### config.mk
export PLATFORM = ihp-sg13g2
export DESIGN_NAME = serial_word_loader
export DESIGN_NICKNAME = d
export VERILOG_FILES = /design/src/rtl/serial_word_loader.sv
export SDC_FILE = /design/constraint.sdc
export NUM_CORES = 1
export LEC_CHECK = 0
export BUFFER_PORTS_ARGS = -buffer_cell sg13g2_buf_2
export CORE_MARGIN = 20
export CORE_UTILIZATION = 30
export DETAILED_ROUTE_END_ITERATION = 10
export SLEW_MARGIN = 5
export SYNTH_ARGS = -nofsm -noshare
export SYNTH_HDL_FRONTEND = slang
export SYNTH_SLANG_ARGS = --single-unit
### constraint.sdc
create_clock -name clk -period 1.2 [get_ports clk]
set_clock_uncertainty 0.15 [all_clocks]
set_input_delay 0.18 -clock clk [delete_from_list [all_inputs] [get_ports clk]]
set_output_delay 0.18 -clock clk [all_outputs]
set_load 0.005 [all_outputs]
### src/rtl/serial_word_loader.sv
// Assembles a start/data/stop framed, valid-qualified serial stream into an N-bit word
// and hands it to the downstream register with a one-cycle carga strobe.
module serial_word_loader #(
  parameter int N = 4
) (
  input  logic         clk,
  input  logic         reset_sync,
  input  logic         serial_in,
  input  logic         valid_in,
  output logic [N-1:0] word_out,
  output logic         carga,
  output logic         frame_error,
  output logic         busy
);

  localparam int CW = $clog2(N) + 1;

  typedef enum logic [1:0] {
    IDLE = 2'd0,
    DATA = 2'd1,
    STOP = 2'd2
  } state_t;

  state_t         state_r;
  state_t         state_s;
  logic [N-1:0]   shreg_r;
  logic [N-1:0]   shreg_s;
  logic [N-1:0]   word_r;
  logic [N-1:0]   word_s;
  logic [CW-1:0]  cnt_r;
  logic [CW-1:0]  cnt_s;
  logic           carga_r;
  logic           carga_s;
  logic           ferr_r;
  logic           ferr_s;
  logic           busy_r;

  // State register
  always_ff @(posedge clk) begin
    if (reset_sync) begin
      state_r <= IDLE;
    end else begin
      state_r <= state_s;
    end
  end

  // Next-state logic; every transition needs a valid beat, so gaps simply hold
  always_comb begin
    state_s = state_r;
    case (state_r)
      IDLE: begin
        if (valid_in) begin
          if (!serial_in) state_s = DATA;
          else            state_s = IDLE;
        end else begin
          state_s = IDLE;
        end
      end
      DATA: begin
        if (valid_in) begin
          if (cnt_r == CW'(N - 1)) state_s = STOP;
          else                     state_s = DATA;
        end else begin
          state_s = DATA;
        end
      end
      STOP: begin
        if (valid_in) state_s = IDLE;
        else          state_s = STOP;
      end
      default: state_s = IDLE;
    endcase
  end

  // Output and datapath next values; serial_in is only looked at under valid_in
  always_comb begin
    shreg_s = shreg_r;
    cnt_s   = cnt_r;
    word_s  = word_r;
    carga_s = 1'b0;
    ferr_s  = 1'b0;
    case (state_r)
      IDLE: begin
        if (valid_in) begin
          if (!serial_in) cnt_s = CW'(0);
          else            cnt_s = cnt_r;
        end else begin
          cnt_s = cnt_r;
        end
      end
      DATA: begin
        if (valid_in) begin
          shreg_s = {serial_in, shreg_r[N-1:1]};
          cnt_s   = cnt_r + CW'(1);
        end else begin
          shreg_s = shreg_r;
        end
      end
      STOP: begin
        if (valid_in) begin
          if (serial_in) begin
            word_s  = shreg_r;
            carga_s = 1'b1;
          end else begin
            ferr_s  = 1'b1;
          end
        end else begin
          word_s = word_r;
        end
      end
      default: begin
        carga_s = 1'b0;
      end
    endcase
  end

  // Datapath and registered outputs
  always_ff @(posedge clk) begin
    if (reset_sync) begin
      shreg_r <= '0;
      cnt_r   <= '0;
      word_r  <= '0;
      carga_r <= 1'b0;
      ferr_r  <= 1'b0;
      busy_r  <= 1'b0;
    end else begin
      shreg_r <= shreg_s;
      cnt_r   <= cnt_s;
      word_r  <= word_s;
      carga_r <= carga_s;
      ferr_r  <= ferr_s;
      busy_r  <= (state_s != IDLE);
    end
  end

  assign word_out    = word_r;
  assign carga       = carga_r;
  assign frame_error = ferr_r;
  assign busy        = busy_r;

endmodule

==> results of run 1 <==
[metal layers]
metal	global-route usage	up-vias
Metal1	-	346
Metal2	0.0672	278
Metal3	0.0487	11
Metal4	0	0
Metal5	0	-
[final cells by class]
type / count / area, um^2
Clock buffer: 5 / 45.4
Timing Repair Buffer: 17 / 151
Sequential cell: 16 / 784
Inverter: 3 / 16.3
Multi-Input combinational cell: 57 / 532
Fill cell: 283 / 2740
Tie cell: 16 / 116
[cell usage after synthesis]
cell type	instances	area, um^2
dfrbpq_1	16	784
a21oi_1	12	109
o21ai_1	9	81.6
nor2b_1	8	72.6
nand2_1	6	43.5
nand4_1	6	65.3
nand3_1	4	36.3
inv_1	3	16.3
nor3_1	3	27.2
buf_8	2	47.2
nand2b_1	2	18.1
nand3b_1	2	25.4
or2_1	2	18.1
buf_2	1	9.07
buf_4	1	14.5
nor2_1	1	7.26
or3_1	1	12.7
or4_1	1	14.5
tiehi	1	7.26
[cells by family (layout without fill, tap and decap cells)]
| kind of cell | Yosys count | after routing | share of synthesized area |
|---|---|---|---|
| other | 1 | 16 | 0.00515 |
| flip-flops | 16 | 16 | 0.556 |
| buffers and inverters | 7 | 25 | 0.0618 |
| AND/OR/NAND/NOR | 36 | 36 | 0.242 |
| AO/OA/AOI/OAI | 21 | 21 | 0.135 |
[registers in the layout, indices dropped and copies added, names as in the netlist]
name and cells:
word_out 4, carga 1, cnt_r 3, busy 1, frame_error 1, state_r 2, shreg_r 4
[timing repair]
item                      4_1_cts  5_1_grt
setup buffers                   0        0
hold buffers                    1        0
hold endpoints to repair        1        0
[where the power goes]
part | switching [uW] | internal (uW) | total, uW
Combinational | 28.4 | 16.1 | 44.6
Clock | 107 | 82.1 | 189
Sequential | 4.40 | 727 | 732
Total | 140 | 826 | 965
[worst max-delay path: stages]
cell and delay [ps]:
dlygate4sd3_1 360, buf_2 100, buf_1 140, inv_1 70, nand4_1 110, nand3_1 60
[final timing paths]
| kind | start | to | slack [ps] | depth (start not counted) |
|---|---|---|---|---|
| max | reset_sync | cnt_r[2]$_SDFFE_PP0P_ | 90 | 6 |
| min | serial_in | frame_error$_SDFF_PP0_ | 40 | 2 |
| max reg2reg | state_r[1]$_SDFF_PP0_ | word_out[0]$_SDFFE_PP0P_ | 180 | 3 |
| min reg2reg | shreg_r[0]$_SDFFE_PP0P_ | shreg_r[0]$_SDFFE_PP0P_ | 160 | 2 |
[through the flow]
stage	hold WS, ps	instance area [um^2]
CTS	26.7	1640
floorplan	88.7	1520
global route	21.4	1640
detailed placement	152	1580
global placement	149	1580
finish	42.3	1640
==> out/results.ini, run 1 <==
[worst_setup_path]
end_kind = register
required_ps = 1110
critPathArrivalTime_ps = 1020
path_class = in2reg
start_kind = primary input
crit_fanout = 7

[flow_run]
maxCapViolations = 0

[cts]
cts.sinks = 16
clk_latency_ps = 180
cts-htree-levels = 2
cts_inserted_buffers = 5
post_cts_resized = 0
clk_pin_slew_ps = 50
clk_path_buf_depth = 2
cts_tree = done
root_buffer = buf_2

[final_layout]
instances_no_fill = 114
drive_gt1_frac = 0.132
postLayoutCoreUtil = 0.375
fin_nets = 120
antenna_cells = 0
final_cell_mix = 16 x dfrbpq_1, 16 x tiehi, 15 x buf_2
area_delta_synth_final_pct = 16.6

[grt]
grt_remaining_overflow = 0
grt_max_degree = 9
antenna_found_initial = 0
grt_pass1_wl_um = 3510
gr-usage-all-layers = 0.0284
first_global_vias = 608

[placement]
io_buffers = 10
hpwl_um = 1690
finalWeightedCongestion = 0.500
dp_cells = 108
place_ws_ps = 213

[floorplanning]
io_pins = 11
die_h_um = 109
core_mm2 = 0.00438
start_util = 0.322
floorplan.die_area_mm2 = 0.0118
rows = 17
nWellTaps = 0
die_x_um = 109

[timing]
finalHoldViolations = 0
setup_viol = 0
min_period_over_period = 0.924
period_minus_slack_ps = 1110
drv_fanout = 0
worst_slew_pin_slew_ps = 216
fmax_mhz = 901
setup_slack_ps = 90.7
tns_ps = 0
slew_headroom = 0.914
slew_viol_final = 0
rsz0062_at_grt = no

[route]
wl_metal3_um = 988
wl_metal2_um = 1120
viasPerCell = 5.57
dr_wl_metal4_um = 60
drtIter0Drc = 43
ant_nets = 0
routed_wl_um = 2170
vias = 635
routed.top_layer = Metal4
dr.pass1.iters = 4
drc_errors = 0
avgRoutedWirePerCell_um = 19.0

[yosys]
synth.yosys.warnings = 1
synth-seq-cells = 16
synthCells = 81
syn_area_per_cell_um2 = 17.4
synth_cell_types = 19
seq_area_frac_synth = 0.556
syn-cell-area_mm2 = 0.00141

[power]
p_leak_uw = 0.176
totalPowerFinal_uw = 965
max-vdd-ir-drop_mv = 2.50
p_per_area_mw_per_mm2 = 587

[hold_path]
hold_class = in2reg

[status]
status = completed

(Power assumes the default switching activity.)
==> run 2, diff against run 1 <==
--- a/config.mk
+++ b/config.mk
@@ -5,6 +5,7 @@
 export SDC_FILE = /design/constraint.sdc
 export NUM_CORES = 1
 export LEC_CHECK = 0
+export ABC_AREA = 1
 export BUFFER_PORTS_ARGS = -buffer_cell sg13g2_buf_2
 export CORE_MARGIN = 20
 export CORE_UTILIZATION = 30
==> run 2 against run 1 <==
Against the previous run: worst hold slack improved by 91 ps; design area fell by 2.0%; critical path type unchanged; worst setup slack improved by 8.6 ps; clock power rose by 3%; largest cell class unchanged; via count fell by 12%; synthesized area fell by 6.2%; critical endpoint is now word_out[0]$_SDFFE_PP0P_; largest power group unchanged; die area fell by 3.9%; fmax rose by 0.78%; non-clock buffer count fell by 3; combinational power rose by 5.6%; register-to-register slack got worse by 30 ps.
==> out/results.ini, run 2 <==
[status]
status = completed

[final_layout]
final_cell_mix = 17 x buf_2, 16 x nand2_1, 16 x dfrbpq_1, 16 x tiehi
fillers = 270  ; -4.6%
antenna_cells = 0  ; unchanged
fin_nets = 123  ; +2.5%
area_delta_synth_final_pct = 21.8
drive_gt1_frac = 0.171  ; +0.0394
postLayoutCoreUtil = 0.402  ; +0.0269
ff_latch_area_um2 = 784  ; unchanged
mostFrequentLayoutCell = buf_2
multiInputGateArea_um2 = 452  ; -15%

[route]
drtIter0Drc = 27  ; -37%
dr_wl_metal4_um = 21  ; -65%
vias = 560  ; -12%
ant_nets = 0  ; unchanged
wl_metal2_um = 1120  ; about the same
drc_errors = 0  ; unchanged
dr.pass1.iters = 4  ; unchanged
wl_metal3_um = 830  ; -16%
routed_wl_um = 1970  ; -9.1%
viasPerCell = 4.79  ; -14%
avgRoutedWirePerCell_um = 16.9  ; -11%

[floorplanning]
die_h_um = 106  ; -2.0%
start_util = 0.330  ; +0.00829
die_x_um = 106  ; -2.0%
io_pins = 11  ; unchanged
rows = 16  ; -1
floorplan.die_area_mm2 = 0.0113  ; -3.9%
core_mm2 = 0.00401  ; -8.5%
nWellTaps = 0  ; unchanged

[hold_path]
hold_class = in2reg
hold_start = valid_in

[timing]
drv_fanout = 0  ; unchanged
min_period_over_period = 0.917  ; -0.00713
setup_viol = 0  ; unchanged
finalHoldViolations = 0  ; unchanged
period_minus_slack_ps = 1100  ; -8.56 ps
tns_ps = 0  ; unchanged
slew_headroom = 0.895  ; -0.0193
fmax_mhz = 908  ; +0.78%
slew_viol_final = 0  ; unchanged
worst_slew_pin_slew_ps = 264  ; +48.4 ps
rsz0062_at_grt = no

[cts]
cts.sinks = 16  ; unchanged
clk_pin_slew_ps = 40  ; about the same
clk_path_buf_depth = 2  ; unchanged
cts-htree-levels = 2  ; unchanged
clk_latency_ps = 180  ; about the same
cts_tree = done
cts_inserted_buffers = 5  ; unchanged
root_buffer = buf_2

[worst_setup_path]
r2r-start = state_r[0]$_SDFF_PP0_
start_kind = primary input
required_ps = 1100  ; about the same
critPathArrivalTime_ps = 1000  ; -20 ps
crit_fanout = 6  ; -1
end_kind = register
critical_path.startpoint = serial_in
path_class = in2reg

[power]
p_leak_uw = 0.152  ; -14%
max-vdd-ir-drop_mv = 2.97  ; +19%
p_per_area_mw_per_mm2 = 610  ; +3.9%

[flow_run]
maxCapViolations = 0  ; unchanged

[yosys]
synthTopCellsByCount = 16 x dfrbpq_1, 16 x nand2_1, 11 x inv_1
synthFlopType = dfrbpq_1
synth.yosys.warnings = 1  ; unchanged
synthCells = 84  ; +3.7%
seq_area_frac_synth = 0.593  ; +0.0366
syn_area_per_cell_um2 = 15.7  ; -9.5%
syn-cell-area_mm2 = 0.00132  ; -6.2%
synth-seq-cells = 16  ; unchanged
synth_top_area_share = 0.593  ; +0.0366
yosysTopAreaCell = dfrbpq_1
synth_cell_types = 13  ; -6
synth_area_leaders = dfrbpq_1 59%, nand2_1 8.8%, nor3_1 6.9%, a21oi_1 5.5%, nor2_1 4.9%

[grt]
antenna_found_initial = 0  ; unchanged
first_global_vias = 549  ; -9.7%
grt_max_degree = 9  ; unchanged
grt_pass1_wl_um = 3120  ; -11%
grt_remaining_overflow = 0  ; unchanged
gr-usage-all-layers = 0.0269  ; -0.00149

[placement]
hpwl_um = 1500  ; -11%
finalWeightedCongestion = 0.453  ; -9.5%
io_buffers = 10  ; unchanged

-- run 2: cell type report --
class / count / share of cell area
Clock buffer: 5 / 0.0282
Inverter: 12 / 0.0450
Multi-Input combinational cell: 54 / 0.280
Sequential cell: 16 / 0.486
Tie cell: 16 / 0.0721
Timing Repair Buffer: 14 / 0.0878
-- run 2: logic make-up (layout without fill, tap and decap cells) --
logic type | Yosys count | in the layout | synth area share
compound gates | 14 | 14 | 0.0960
simple gates | 39 | 39 | 0.235
other cells | 1 | 16 | 0.00549
flops | 16 | 16 | 0.593
buf+inv | 13 | 31 | 0.0604
xor+xnor | 1 | 1 | 0.0110
-- run 2: repair_timing --
item / in CTS / in global routing
hold buffers: 1 / 1
gates resized for setup: 0 / 2
setup buffers: 0 / 0
endpoints found under the setup margin: 0 / 3
endpoints found under the hold margin: 1 / 1
-- run 2: path summary, 6_finish.rpt --
path                                            endpoint  slack (ps)  cells after the start
worst max-delay path            word_out[0]$_SDFFE_PP0P_         100                      7
worst min-delay path                    carga$_SDFF_PP0_         130                      3
worst max register to register  word_out[0]$_SDFFE_PP0P_         150                      5
worst min register to register     cnt_r[1]$_SDFFE_PP0P_         140                      2
-- run 2: layer usage --
metal / vias up / GRT usage / share of wire
Metal5: - / 0 / 0
Metal4: 0 / 0 / 0.011
Metal3: 4 / 0.0420 / 0.42
Metal2: 223 / 0.0692 / 0.57
Metal1: 333 / - / -
-- run 2: stage by stage --
| stage | hold slack (ps) | worst slack (ps) | cells | total power [uW] | cell area, um^2 |
|---|---|---|---|---|---|
| floorplan | 82.7 | 295 | 99 | 778 | 1430 |
| global placement | 123 | 149 | 110 | 793 | 1530 |
| detailed placement | 134 | 136 | 110 | 794 | 1530 |
| CTS | 19.7 | 49.5 | 116 | 992 | 1590 |
| global route | 119 | 32.8 | 117 | 1030 | 1610 |
| finish | 134 | 99.2 | 117 | 983 | 1610 |
-- run 2: power by group --
| group | total [uW] | internal [uW] | switching (uW) |
|---|---|---|---|
| Combinational | 47.1 | 17.2 | 29.9 |
| Clock | 194 | 82.2 | 112 |
| Sequential | 742 | 735 | 6.41 |
-- run 2: critical path: stages --
cell	delay [ps]
dlygate4sd3_1	350
buf_2	90
inv_2	60
buf_2	100
nor2_2	90
nor2_1	60
nor3_1	80
==> run 3, diff against run 2 <==
--- a/config.mk
+++ b/config.mk
@@ -7,9 +7,12 @@
 export LEC_CHECK = 0
 export ABC_AREA = 1
 export BUFFER_PORTS_ARGS = -buffer_cell sg13g2_buf_2
+export CELL_PAD_IN_SITES_DETAIL_PLACEMENT = 1
+export CELL_PAD_IN_SITES_GLOBAL_PLACEMENT = 2
 export CORE_MARGIN = 20
 export CORE_UTILIZATION = 30
 export DETAILED_ROUTE_END_ITERATION = 10
+export PLACE_DENSITY_LB_ADDON = 0.1
 export SLEW_MARGIN = 5
 export SYNTH_ARGS = -nofsm -noshare
 export SYNTH_HDL_FRONTEND = slang
==> run 3 against run 2 <==
Against the previous run: fmax is 1.4% lower; count of clock-buffer cells in the layout did not move; first-iteration DRC count is 59% lower; routed wire length up 14%; sequential power hardly changed; sequential share of layout area grew 0.17 points; sequential cell count unchanged; non-clock buffer count up 1; combinational power is 2% lower; worst hold slack worse by 110 ps; critical path type unchanged.
==> out/results.ini, run 3 (same netlist as run 2, synthesis figures left out) <==
[worst_setup_path]
crit_fanout = 7  ; +1
required_ps = 1100  ; about the same
path_class = in2reg
start_kind = primary input
critPathArrivalTime_ps = 1020  ; +20 ps
end_kind = register

[grt]
grtUsagemetal4 = 0  ; unchanged
first_global_vias = 653  ; +19%
gr-usage-metal3 = 0.0557  ; +0.0138
grt_max_degree = 9  ; unchanged
use_metal2 = 0.0775  ; +0.00832
grt_remaining_overflow = 0  ; unchanged
busiest_layer = Metal2
gr-usage-all-layers = 0.0327  ; +0.00574
antenna_found_initial = 0  ; unchanged
grt_pass1_wl_um = 3720  ; +19%

[hold_path]
hold_class = in2reg

[route]
avgRoutedWirePerCell_um = 19.1  ; +13%
dr_wl_metal4_um = 7  ; -67%
drc_errors = 0  ; unchanged
routed_wl_um = 2250  ; +14%
wl_metal2_um = 1240  ; +10%
viasPerCell = 4.81  ; +0.39%
ant_nets = 0  ; unchanged
vias = 567  ; +1.3%
wl_metal3_um = 1010  ; +21%
drtIter0Drc = 11  ; -59%
dr.pass1.iters = 4  ; unchanged

[final_layout]
multiInputGateArea_um2 = 452  ; unchanged
fillers = 305  ; +13%
final_cell_area_mm2 = 0.00161  ; -0.34%
final_cell_mix = 16 x nand2_1, 16 x dfrbpq_1, 16 x tiehi, 16 x buf_2, 11 x inv_1
area_delta_synth_final_pct = 21.4
ff_latch_area_um2 = 784  ; unchanged
fin_nets = 124  ; +0.81%
postLayoutCoreUtil = 0.401  ; -0.00136
antenna_cells = 0  ; unchanged
drive_gt1_frac = 0.153  ; -0.0184

[power]
max-vdd-ir-drop_mv = 2.03  ; -32%
p_leak_uw = 0.142  ; -6.2%
p_per_area_mw_per_mm2 = 612  ; +0.31%

[placement]
place_ws_ps = 74.6  ; -61.4 ps
finalWeightedCongestion = 0.453  ; unchanged
postPlaceCellArea_mm2 = 0.00154  ; +0.83%
io_buffers = 10  ; unchanged
hpwl_um = 1810  ; +21%

[cts]
clk_pin_slew_ps = 50  ; about the same
cts_tree = done
cts.sinks = 16  ; unchanged
cts-htree-levels = 2  ; unchanged
cts_inserted_buffers = 5  ; unchanged
clk_latency_ps = 180  ; about the same
clk_path_buf_depth = 2  ; unchanged
root_buffer = buf_2

[flow_run]
maxCapViolations = 0  ; unchanged

[floorplanning]
core_mm2 = 0.00401  ; unchanged
die_h_um = 106  ; unchanged
io_pins = 11  ; unchanged
die_x_um = 106  ; unchanged
nWellTaps = 0  ; unchanged
rows = 16  ; unchanged
start_util = 0.330  ; unchanged
floorplan.die_area_mm2 = 0.0113  ; unchanged

[timing]
drv_fanout = 0  ; unchanged
setup_slack_ps = 83.1  ; -16.1 ps
setup_viol = 0  ; unchanged
slew_viol_final = 0  ; unchanged
slew_headroom = 0.923  ; +0.0284
fmax_mhz = 895  ; -1.4%
rsz0062_at_grt = no
finalHoldViolations = 0  ; unchanged
worst_slew_pin_slew_ps = 193  ; -71.2 ps
period_minus_slack_ps = 1120  ; +16.1 ps
min_period_over_period = 0.931  ; +0.0134
tns_ps = 0  ; unchanged

[status]
status = completed

## run 3: worst max-delay path, stage by stage
cell and delay [ps]:
dlygate4sd3_1 360, buf_2 90, inv_1 120, buf_1 130, nor3_1 60, nor3_1 90
## run 3: metal layers
metal / up-vias / part of all wire
Metal5: - / 0
Metal4: 0 / 0.0031
Metal3: 2 / 0.45
Metal2: 230 / 0.55
Metal1: 335 / -
## run 3: stage by stage
stage,cells,hold slack [ps],total power (uW)
2_1_floorplan,99,82.7,778
5_1_grt,118,17.5,1020
3_5_place_dp,112,133,796
3_3_place_gp,112,124,795
6_report,118,19.9,983
4_1_cts,118,19.3,993
## run 3: where the power goes
part	internal [uW]	switching (uW)
Clock	82.3	113
Combinational	15.4	30.8
Sequential	735	6.25
Total	833	150
## run 3: cell type report
class,instances,area share
clock buffers,5,0.0282
inverters,12,0.0441
multi-input cells,54,0.281
flip-flops and latches,16,0.488
tie cells,16,0.0723
repair buffers,15,0.0859
## run 3: path summary, 6_finish.rpt
path / start / to / slack (ps) / cells past startpoint
setup / recovery: serial_in / word_out[3]$_SDFFE_PP0P_ / 80 / 6
setup reg to reg: state_r[1]$_SDFF_PP0_ / shreg_r[1]$_SDFFE_PP0P_ / 140 / 6
hold reg to reg: cnt_r[1]$_SDFFE_PP0P_ / cnt_r[1]$_SDFFE_PP0P_ / 140 / 2
hold / removal: reset_sync / cnt_r[2]$_SDFFE_PP0P_ / 20 / 2
## run 3: repair_timing
action	CTS	global route
setup buffers	0	0
hold buffers	1	0
setup endpoints to repair	0	5
gates resized for setup	0	1
endpoints found under the hold margin	1	0
